### src/rtl/debug_frame_sender_if.sv
// Byte-wide write handshake between the frame sender and the UART TX FIFO.
// The sender drives wr/w_data; the FIFO returns its full flag.
interface debug_frame_sender_if;
  logic       wr;
  logic [7:0] w_data;
  logic       tx_full;

  modport master (output wr, output w_data, input tx_full);
  modport slave  (input wr, input w_data, output tx_full);
endinterface

### src/rtl/debug_frame_sender.sv
// Snapshots the MIPS_DLX debug vector on start and streams it to the UART TX FIFO
// as a frame: HEADER, data bytes LSB-first, XOR checksum of the data bytes, TRAILER.
module debug_frame_sender #(
  parameter int         DEBUG_W = 322,
  parameter logic [7:0] HEADER  = 8'hA5,
  parameter logic [7:0] TRAILER = 8'h5A
) (
  input  logic                clk,
  input  logic                reset,
  input  logic                start,
  input  logic [DEBUG_W-1:0]  debug_signal,
  debug_frame_sender_if.master fifo,
  output logic                busy,
  output logic                done
);

  localparam int NBYTES = (DEBUG_W + 7) / 8;
  localparam int SNAP_W = NBYTES * 8;
  // Index must also hold NBYTES after the final increment, so it never wraps.
  localparam int IDX_W  = $clog2(NBYTES + 1);
  localparam logic [IDX_W-1:0] LAST_IDX = IDX_W'(NBYTES - 1);

  typedef enum logic [2:0] {
    IDLE,
    HDR,
    DATA,
    CHK,
    TRL,
    FIN
  } state_t;

  state_t                  state;
  state_t                  state_n;
  logic [IDX_W-1:0]        idx;
  logic [7:0]              chk;
  logic [NBYTES-1:0][7:0]  snap;
  logic [7:0]              byte_out;
  logic                    wr_int;

  always_ff @(posedge clk) begin
    if (reset) begin
      state <= IDLE;
    end else begin
      state <= state_n;
    end
  end

  always_comb begin
    state_n  = state;
    byte_out = 8'h00;
    busy     = 1'b0;
    done     = 1'b0;
    case (state)
      IDLE: begin
        if (start) state_n = HDR;
      end
      HDR: begin
        busy     = 1'b1;
        byte_out = HEADER;
        if (!fifo.tx_full) state_n = DATA;
      end
      DATA: begin
        busy     = 1'b1;
        byte_out = snap[idx];
        if (!fifo.tx_full && (idx == LAST_IDX)) state_n = CHK;
      end
      CHK: begin
        busy     = 1'b1;
        byte_out = chk;
        if (!fifo.tx_full) state_n = TRL;
      end
      TRL: begin
        busy     = 1'b1;
        byte_out = TRAILER;
        if (!fifo.tx_full) state_n = FIN;
      end
      FIN: begin
        done    = 1'b1;
        state_n = IDLE;
      end
      default: begin
        state_n = IDLE;
      end
    endcase
  end

  // busy is exactly the set of byte-emitting states, so it doubles as the write qualifier.
  assign wr_int      = busy && !fifo.tx_full;
  assign fifo.wr     = wr_int;
  assign fifo.w_data = byte_out;

  always_ff @(posedge clk) begin
    if (reset) begin
      idx  <= '0;
      chk  <= '0;
      snap <= '0;
    end else begin
      if ((state == IDLE) && start) begin
        snap <= SNAP_W'(debug_signal);
        idx  <= '0;
        chk  <= '0;
      end else if ((state == DATA) && wr_int) begin
        chk <= chk ^ byte_out;
        idx <= idx + 1'b1;
      end
    end
  end

endmodule

### src/flat_wrapper.sv
// flat-port wrapper written by rule: the top's interface ports become plain ports
module debug_frame_sender_flat 
#(
  parameter int         DEBUG_W = 322,
  parameter logic [7:0] HEADER  = 8'hA5,
  parameter logic [7:0] TRAILER = 8'h5A
)
  (clk, reset, start, debug_signal, busy, done, fifo_wr, fifo_w_data, fifo_tx_full);
  debug_frame_sender_if fifo_i ();
  input  logic clk;
  input  logic reset;
  input  logic start;
  input  logic [DEBUG_W-1:0] debug_signal;
  output logic busy;
  output logic done;
  output wire logic [$bits(fifo_i.wr)-1:0] fifo_wr;
  output wire logic [$bits(fifo_i.w_data)-1:0] fifo_w_data;
  input wire logic [$bits(fifo_i.tx_full)-1:0] fifo_tx_full;
  assign fifo_wr = fifo_i.wr;
  assign fifo_w_data = fifo_i.w_data;
  assign fifo_i.tx_full = fifo_tx_full;
  debug_frame_sender #(.DEBUG_W(DEBUG_W), .HEADER(HEADER), .TRAILER(TRAILER)) u_core (.clk(clk), .reset(reset), .start(start), .debug_signal(debug_signal), .fifo(fifo_i), .busy(busy), .done(done));
endmodule
### config.mk
export PLATFORM = ihp-sg13g2
export DESIGN_NAME = debug_frame_sender_flat
export DESIGN_NICKNAME = d
export VERILOG_FILES = /design/src/rtl/debug_frame_sender_if.sv /design/src/rtl/debug_frame_sender.sv /design/src/flat_wrapper.sv
export SDC_FILE = /design/constraint.sdc
export NUM_CORES = 1
export LEC_CHECK = 0
export BUFFER_PORTS_ARGS = -buffer_cell sg13g2_buf_4
export CAP_MARGIN = 20
export CORE_MARGIN = 30
export CORE_UTILIZATION = 55
export CTS_BUF_LIST = sg13g2_buf_16
export DETAILED_ROUTE_END_ITERATION = 12
export PLACE_DENSITY = 0.86
export SYNTH_ARGS = -nofsm -noshare
export SYNTH_HDL_FRONTEND = slang
export SYNTH_SLANG_ARGS = --single-unit
### constraint.sdc
create_clock -name clk -period 1.9 [get_ports clk]
set_clock_uncertainty 0.05 [all_clocks]
set_input_delay 0.19 -clock clk [delete_from_list [all_inputs] [get_ports clk]]
set_output_delay 0.19 -clock clk [all_outputs]
set_load 0.05 [all_outputs]
==> flow_metrics.tcl, run 1 <==
set metrics [dict create \
    nFillCells 2252 \
    synth_seq_cells 339 \
    fmax_mhz 499 \
    syn_to_final_growth_pct 34.4 \
    clkLatencyLatePin_ps 270 \
    stdcell_count 2640 \
    finalPower_uw 18900 \
    grt_pass1_vias 16039 \
    critPathBufInv 4 \
    setup_viol_count_final 9 \
    die_h_um 300 \
    slowest_delay_ps 270 \
    fin_crit_ps 2010 \
    cp-start-kind "register" \
    grt_antenna_before_repair 0 \
    n_tap_cell 0 \
    io_buffers 336 \
    grt_max_degree 9 \
    cp_top_family "multiplexers" \
    drt_iter0_drc 1232 \
    drc 0 \
    synthesis.area_um2 31700 \
    cp_max_fo 5 \
    finalHoldViolCount 0 \
    clockBufferDepth 3 \
    required_ps 1660 \
    grtUsageTotal_pct 12.2 \
    gp_congestion 0.574 \
    violations "negative setup slack" \
    layout-drive-gt1-share_pct 18.3 \
    first_pass_iters 5 \
    vias_per_cell 6.09 \
    fin_nets 2962 \
    syn_area_per_cell_um2 17.8 \
    final_util_pct 74.7 \
    vias 16072 \
    coreArea_um2 57000 \
    slew_violations 0 \
    cp.arrival_ps 1770 \
    cts.clk_slew.worst_paths_ps 30 \
    rsz0062_at_grt "true" \
    wirelength_mm 87.1 \
    ys_types 38 \
    yosysTopAreaCellShare_pct 52.4 \
    hold_buffers 0 \
    cts_sinks 339 \
    yosys_warnings 1 \
    die_w_um 300 \
    max-vdd-ir-drop_uv 9650 \
    yosysSeqAreaShare_pct 52.4 \
    cts_made_buffers 52 \
    drv_fanout 0 \
    clock-root-buffer "buf_16" \
    final.period_utilization_pct 106 \
    maxCapViolations 0 \
    p_leak_uw 1.26 \
    status "complete, but fails checks" \
    pin_count 337 \
    drtAntennaViolNets 0 \
    p_per_area_nw_per_um2 444 \
    yosys_most_used_dff "dfrbpq_1" \
    die_area_um2 90100 \
    yosys-top-cells-area "dfrbpq_1 52%, nand2_1 15%, a21oi_1 9.6%, mux4_1 8.9%, mux2_1 2.2%" \
    dp_hpwl_mm 69.1 \
    start_util_pct 55.6 \
    maxSlewHeadroom_pct 87.5 \
    antenna_cells 0 \
    tightest_slew_ps 314 \
    syn_inst 1784 \
    synth_largest_area_cell "dfrbpq_1" \
    setup_slack_ps -106 \
    cts_htree_levels 3 \
    grt_pass1_wl_mm 126 \
    endpoint_kind "output pin" \
    dp.cells 2544 \
    path_class "reg2out" \
    hold_path.class "in2reg" \
    grt-ovfl-total 0 \
    wl_per_cell_um 33.0 \
    path_cells "buf_16 > buf_16 > mux4_1 > mux4_1 > a22oi_1 > buf_1 > a21o_1 > a21oi_2 > buf_8" \
    critPathSlowestCell "mux4_1" \
    rows 63 \
    fin_hold_ws_ps 39.6 \
    tritoncts "built" \
]
[final timing paths]
kind                                                     from                             to  slack [ps]  cells past startpoint
worst max-delay path               u_core.idx[0]$_SDFFE_PP0P_                 fifo_w_data[5]        -110                      9
worst min-delay path                        debug_signal[281]  u_core.snap[281]$_SDFFE_PP0P_          40                      3
worst min register to register  u_core.snap[309]$_SDFFE_PP0P_  u_core.snap[309]$_SDFFE_PP0P_         250                      2
worst max register to register     u_core.idx[0]$_SDFFE_PP0P_     u_core.chk[5]$_SDFFE_PP0P_        -100                     15
[cell type report]
class	instances	area [um^2]	share of cell area, %
Timing Repair Buffer	615	7710	18.1
Multi-Input combinational cell	1280	13100	30.8
Inverter	9	59.9	0.140
Clock buffer	58	2630	6.17
Sequential cell	339	16600	39.0
Tie cell	339	2460	5.77
[synthesized netlist by cell type, types with 8 or more instances]
library cell and count:
nand2b_1 12, buf_1 49, nor3_1 10, nor2_1 31
o21ai_1 22, nand2_1 661, buf_2 63, nor2b_1 8
buf_4 17, mux4_1 74, buf_8 18, buf_16 8
nand3_1 9, dfrbpq_1 339, a22oi_1 11, mux2_1 38
a21oi_1 337, and2_1 13, xnor2_1 8
[cell usage in the layout (no fill, tap or decap), types with 3 or more instances in the layout]
cell / instances
a21oi_1: 330
a21oi_2: 8
a221oi_1: 6
a22oi_1: 11
and2_1: 11
and3_1: 3
buf_1: 218
buf_16: 64
buf_2: 21
buf_4: 337
buf_8: 33
dfrbpq_1: 337
inv_1: 7
mux2_1: 38
mux4_1: 74
nand2_1: 657
nand2_2: 4
nand2b_1: 12
nand3_1: 9
nand3b_1: 7
nand4_1: 7
nor2_1: 30
nor2_2: 4
nor2b_1: 7
nor3_1: 9
nor3_2: 3
nor4_1: 5
o21ai_1: 22
or2_1: 3
or3_1: 3
tiehi: 339
xnor2_1: 8
[through the flow]
step	worst slack [ps]	setup TNS [ps]	instance area, um^2
after global placement	83.2	0	39100
final	-106	-650	42600
after global routing	-225	-2230	42600
after floorplan	305	0	34200
after detailed placement	64.2	0	39100
after CTS	-85.3	-626	42300
[cell families (layout without fill, tap and decap cells)]
| logic type | after synthesis | count (layout) | synth area share, % |
|---|---|---|---|
| buf+inv | 164 | 682 | 6.36 |
| other cells | 1 | 339 | 0.0229 |
| compound gates | 379 | 379 | 11.0 |
| xor+xnor | 9 | 9 | 0.412 |
| mux | 112 | 112 | 11.1 |
| simple gates | 780 | 780 | 18.7 |
| flops | 339 | 339 | 52.4 |
[where the power goes]
group	internal (uW)	total, uW	switching (uW)
Clock	4440	6640	2200
Sequential	10300	10500	220
Combinational	841	1780	943
[layer usage]
metal   part of all wire [%]  vias up  wire length [um]  track usage, %
Metal1                     -     7766                 -               -
Metal2                    51     7600             44800            31.2
Metal3                    42      702             36600            18.5
Metal4                   6.5        4              5620           0.473
Metal5                 0.042        -                37               0
[sequential cells by signal, indices dropped and copies added, names as in the netlist]
register	flops
u_core.chk	8
u_core.idx	6
u_core.snap	322
u_core.state	3
[worst register-to-register path, stage by stage (launching register included)]
cell and delay [ps]:
dfrbpq_2 250, buf_16 110, buf_16 70, mux4_1 270, mux4_1 230, a22oi_1 160
buf_1 110, buf_1 70, buf_2 70, buf_2 60, buf_1 60, buf_1 70
buf_1 80, a21oi_2 60, xnor2_1 110, nor2_1 50
[what timing repair did]
| item | 4_1_cts | 5_1_grt |
|---|---|---|
| gates resized for setup | 56 | 21 |
| hold endpoints to repair | 0 | 0 |
| pin swaps | 10 | 13 |
| endpoints found under the setup margin | 8 | 20 |
| setup buffers | 26 | 13 |
(Power assumes the default switching activity.)
==> inputs of run 2 (changes only) <==
==> constraint.sdc (replaced) <==
create_clock -name clk -period 1.9 [get_ports clk]
set_clock_uncertainty 0.05 [all_clocks]
set_input_delay 0.38 -clock clk [delete_from_list [all_inputs] [get_ports clk]]
set_output_delay 0.38 -clock clk [all_outputs]
set_load 0.05 [all_outputs]
==> run 2 against run 1 <==
  * The run still ends with negative setup slack unresolved
  * Register-to-register slack lost 180 ps
  * Utilization grew 0.89 points
  * Hold slack gained 190 ps
  * Sequential cell count is the same
  * Die area is the same
  * Sequential power is essentially flat
  * Global-route usage shrank 0.10 points
  * Setup slack lost 220 ps
  * Wire length shrank 1.7%
  * Clock power is essentially flat
  * Maximum frequency shrank 9.8%
  * First-iteration DRC count shrank 15%
  * Largest power group unchanged
==> flow_metrics.tcl, run 2 (synthesis results as in run 1) <==
set metrics [dict create \
    place_area_um2 39500 \
    syn_to_final_growth_pct 36.0 \
    grt_pass1_wl_mm 125 \
    cts_made_buffers 52 \
    cp-start-kind "register" \
    grt-ovfl-total 0 \
    tritoncts "built" \
    cts_htree_levels 3 \
    p_per_area_nw_per_um2 438 \
    max-vdd-ir-drop_uv 8770 \
    drt_iter0_drc 1044 \
    clkLatencyLatePin_ps 280 \
    clock-root-buffer "buf_16" \
    grt_max_degree 9 \
    nFillCells 2206 \
    finalPower_uw 18900 \
    fmax_mhz 450 \
    final_area_um2 43100 \
    critPathSlowestCell "mux4_1" \
    first_pass_iters 5 \
    wl_metal3_mm 36.9 \
    fin_crit_ps 2220 \
    wl_per_cell_um 31.9 \
    rows 63 \
    start_util_pct 55.6 \
    final.period_utilization_pct 117 \
    largest_reg_flops 322 \
    layout-drive-gt1-share_pct 18.7 \
    tightest_slew_ps 418 \
    required_ps 1470 \
    setup_viol_count_final 11 \
    slew_violations 0 \
    maxSlewHeadroom_pct 83.3 \
    ff_latch_area_um2 16600 \
    cts.clk_slew.worst_paths_ps 30 \
    die_w_um 300 \
    reg_top3 "u_core.snap x322, u_core.chk x8, u_core.idx x6" \
    drtAntennaViolNets 0 \
    grt_antenna_before_repair 0 \
    clockBufferDepth 3 \
    cp_max_fo 5 \
    slowest_delay_ps 250 \
    fin_nets 3004 \
    vias_per_cell 5.95 \
    rsz0062_at_grt "true" \
    regMostFlops "u_core.snap" \
    p_leak_uw 1.24 \
    maxCapViolations 0 \
    violations "negative setup slack" \
    wl_metal4_mm 4.98 \
    endpoint_kind "output pin" \
    grt_pass1_vias 16388 \
    hold_buffers 0 \
    die_area_um2 90100 \
    n_tap_cell 0 \
    grtUsageTotal_pct 12.1 \
    cts_sinks 339 \
    drc 0 \
    multi_input_area_um2 13200 \
    finalHoldViolCount 0 \
    die_h_um 300 \
    gp_congestion 0.578 \
    pin_count 337 \
    drv_fanout 0 \
    coreArea_um2 57000 \
    final_util_pct 75.6 \
    status "complete, but fails checks" \
    final_cell_mix "659 x nand2_1, 339 x tiehi, 338 x buf_4" \
    dp_hpwl_mm 69.0 \
    fin_hold_ws_ps 226 \
    io_buffers 336 \
    final_common_cell "nand2_1" \
    vias 15951 \
    post-place-ws_ps -73.5 \
    hold_path.class "in2reg" \
    setup_slack_ps -323 \
    wirelength_mm 85.6 \
    cp.arrival_ps 1790 \
    path_cells "buf_8 > buf_16 > mux4_1 > mux4_1 > a22oi_1 > buf_1 > a21o_1 > a21oi_2 > buf_8" \
    path_class "reg2out" \
    wl_metal2_mm 43.7 \
    antenna_cells 0 \
]
## run 2: cell count changes in the layout (fill, tap and decap cells not counted), sizes merged
cell,previous run,this run
buf,673,715
## run 2: through the flow
step | setup TNS [ps] | std cells
6_report | -2850 | 2682
2_1_floorplan | 0 | 2122
4_1_cts | -2840 | 2671
5_1_grt | -4320 | 2682
3_5_place_dp | -348 | 2571
3_3_place_gp | -178 | 2571
## run 2: power by group
group	internal (uW)	total (uW)	switching [uW]
Combinational	854	1800	941
Sequential	10300	10500	214
Clock	4430	6610	2180
## run 2: worst paths after layout
kind	from	endpoint	slack, ps	cells after the start
max	u_core.idx[0]$_SDFFE_PP0P_	fifo_w_data[5]	-320	9
min reg2reg	u_core.snap[133]$_SDFFE_PP0P_	u_core.snap[133]$_SDFFE_PP0P_	250	2
min	debug_signal[247]	u_core.snap[247]$_SDFFE_PP0P_	230	3
max reg2reg	u_core.idx[1]$_SDFFE_PP0P_	u_core.chk[3]$_SDFFE_PP0P_	-280	20
## run 2: cell type report
class	instances	share of cell area [%]
inverters	9	0.139
clock buffers	58	6.10
tie cells	339	5.70
multi-input cells	1280	30.5
flip-flops and latches	339	38.5
repair buffers	657	19.0
## run 2: metal layers
metal / share of wire, % / up-vias / GRT usage, %
Metal1: - / 7853 / -
Metal3: 43 / 612 / 18.8
Metal5: 0.0058 / - / 0
Metal4: 5.8 / 4 / 0.927
Metal2: 51 / 7482 / 29.9
## run 2: worst max-delay path, delay by kind of cell (launching register included)
kind	cells	cell delay, ps
buf+inv	4	400
flops	1	210
mux	2	480
compound gates	3	420
## run 2: timing repair
item | 4_1_cts | 5_1_grt
resized for setup | 46 | 29
setup buffers | 42 | 24
pin swaps | 21 | 18
endpoints found under the setup margin | 8 | 11
==> inputs of run 3 (changes only) <==
--- a/config.mk
+++ b/config.mk
@@ -7,11 +7,12 @@
 export LEC_CHECK = 0
 export BUFFER_PORTS_ARGS = -buffer_cell sg13g2_buf_4
 export CAP_MARGIN = 20
+export CORE_ASPECT_RATIO = 1.1
 export CORE_MARGIN = 30
-export CORE_UTILIZATION = 55
+export CORE_UTILIZATION = 50
 export CTS_BUF_LIST = sg13g2_buf_16
 export DETAILED_ROUTE_END_ITERATION = 12
-export PLACE_DENSITY = 0.86
+export PLACE_DENSITY = 0.8
 export SYNTH_ARGS = -nofsm -noshare
 export SYNTH_HDL_FRONTEND = slang
 export SYNTH_SLANG_ARGS = --single-unit
==> run 3 against run 2 <==
  * The flow still finishes with violations (negative setup slack)
  * Non-clock buffer count shrank 24
  * Via count decreased by 2.7%
  * Final cell count decreased by 0.89%
  * Final area is 0.51% lower
  * Clock-buffer cell count stayed put
  * Sequential power about the same
  * Die area increased by 8.0%
  * Hold slack better by 1.5 ps
  * Setup slack better by 29 ps
  * Wire length fell by 1.0%
  * Sequential share of layout area grew 0.20 points
  * Critical path type is now reg2reg
  * Critical endpoint is now u_core.chk[5]$_SDFFE_PP0P_
==> flow_metrics.tcl, run 3 (synthesis results as in run 1) <==
set metrics [dict create \
    first_pass_iters 5 \
    fin_nets 2980 \
    rsz0062_at_grt "true" \
    final.period_utilization_pct 115 \
    n_tap_cell 0 \
    fin_crit_ps 2190 \
    die_area_um2 97300 \
    max-vdd-ir-drop_uv 20600 \
    cts_htree_levels 3 \
    maxCapViolations 0 \
    cts_made_buffers 52 \
    grt-ovfl-total 0 \
    drc 0 \
    multi_input_area_um2 13200 \
    tritoncts "built" \
    die_h_um 324 \
    start_util_pct 50.8 \
    slowest_delay_ps 230 \
    pwr-share-seq_pct 55.6 \
    largest_reg_flops 322 \
    final_cell_mix "658 x nand2_1, 339 x tiehi, 337 x buf_4, 337 x dfrbpq_1, 328 x a21oi_1" \
    cp_common_cell "buf_1" \
    cp_top_family "buffers and inverters" \
    critPathBufInv 13 \
    path_class "reg2reg" \
    maxSlewHeadroom_pct 86.4 \
    dp_hpwl_mm 70.6 \
    vias 15527 \
    cp-start-kind "register" \
    tightest_slew_ps 342 \
    power_frac_clock_pct 35.1 \
    p_per_area_nw_per_um2 439 \
    drtAntennaViolNets 0 \
    violations "negative setup slack" \
    drv_fanout 0 \
    die_w_um 300 \
    io_buffers 336 \
    grt_antenna_before_repair 0 \
    antenna_cells 0 \
    status "complete, but fails checks" \
    rows 69 \
    wl_metal3_mm 36.9 \
    cts_sinks 339 \
    regMostFlops "u_core.snap" \
    finalHoldViolCount 0 \
    hold_buffers 0 \
    place_area_um2 39300 \
    nFillCells 2781 \
    cp_max_fo 7 \
    clockBufferDepth 3 \
    drt_iter0_drc 952 \
    gp_congestion 0.565 \
    reg_top3 "u_core.snap x322, u_core.chk x8, u_core.idx x6" \
    grtUsageTotal_pct 11.1 \
    swShare_pct 17.6 \
    power_frac_comb_pct 9.3 \
    p_sw_uw 3320 \
    finalPower_uw 18900 \
    final_util_pct 68.7 \
    ff_latch_area_um2 16600 \
    critPathSlowestCell "dfrbpq_2" \
    post-place-ws_ps -92.1 \
    path_cells "buf_8 > buf_16 > buf_16 > mux4_1 > mux4_1 > a22oi_1 > buf_1 > buf_1 > buf_1 > buf_1 > buf_1 > buf_1 > buf_1 > buf_1 > buf_1 > buf_1 > a21oi_2 > xnor2_1 > nor2_1" \
    cp.arrival_ps 2290 \
    clkLatencyLatePin_ps 270 \
    coreArea_um2 62500 \
    grt_pass1_vias 16160 \
    fmax_mhz 456 \
    layout-drive-gt1-share_pct 18.5 \
    wl_per_cell_um 31.9 \
    wl_metal2_mm 44.3 \
    required_ps 2000 \
    p_int_uw 15500 \
    final_common_cell "nand2_1" \
    endpoint_kind "register" \
    grt_max_degree 9 \
    wl_metal4_mm 3.47 \
    hold_path.class "in2reg" \
    syn_to_final_growth_pct 35.3 \
    final_area_um2 42900 \
    cts.clk_slew.worst_paths_ps 30 \
    p_leak_uw 1.57 \
    setup_viol_count_final 9 \
    wirelength_mm 84.7 \
    slew_violations 0 \
    final.setup.tns_ps -2160 \
    vias_per_cell 5.84 \
    clock-root-buffer "buf_16" \
    grt_pass1_wl_mm 124 \
    pin_count 337 \
    setup_slack_ps -294 \
]
-- run 3: changes by cell type in the layout (fill, tap and decap cells not counted), sizes merged --
cell / before / now
buf: 715 / 691
-- run 3: final cells by class --
type,count,area share [%]
Multi-Input combinational cell,1280,30.7
Inverter,9,0.152
Timing Repair Buffer,633,18.6
Clock buffer,58,6.13
Tie cell,339,5.73
Sequential cell,339,38.7
-- run 3: final timing paths --
kind	endpoint	depth (start not counted)	slack [ps]	start
max	u_core.chk[5]$_SDFFE_PP0P_	19	-290	u_core.idx[0]$_SDFFE_PP0P_
min	u_core.snap[83]$_SDFFE_PP0P_	3	230	debug_signal[83]
max reg2reg	u_core.chk[5]$_SDFFE_PP0P_	19	-290	u_core.idx[0]$_SDFFE_PP0P_
min reg2reg	u_core.snap[65]$_SDFFE_PP0P_	2	250	u_core.snap[65]$_SDFFE_PP0P_
-- run 3: tightest hold or removal path: stages --
cell and delay, ps:
buf_4 60, nand2_1 30, a21oi_1 40
-- run 3: power groups by stage --
| stage | Combinational [uW] | Clock, uW | Sequential (uW) |
|---|---|---|---|
| 3_3_place_gp | 1620 | 0 | 10500 |
| 2_1_floorplan | 955 | 0 | 10400 |
| 6_report | 1760 | 6620 | 10500 |
| 4_1_cts | 1710 | 6620 | 10500 |
| 5_1_grt | 1920 | 6890 | 10500 |
| 3_5_place_dp | 1670 | 0 | 10600 |
-- run 3: metal layers --
metal	track usage (%)	part of all wire [%]	up-vias
Metal4	0.339	4.1	2
Metal5	0	0.026	-
Metal1	-	-	7818
Metal3	17.5	44	474
Metal2	27.6	52	7233
-- run 3: through the flow --
step           hold slack, ps  std cells
2_1_floorplan             225       2122
3_3_place_gp              238       2554
3_5_place_dp              242       2556
4_1_cts                   171       2647
5_1_grt                   174       2658
6_report                  228       2658
-- run 3: repair_timing --
action                     in CTS  in global routing
resized for setup              44                 39
pin swaps                      14                 21
setup buffers                  33                 27
setup endpoints to repair       8                 11
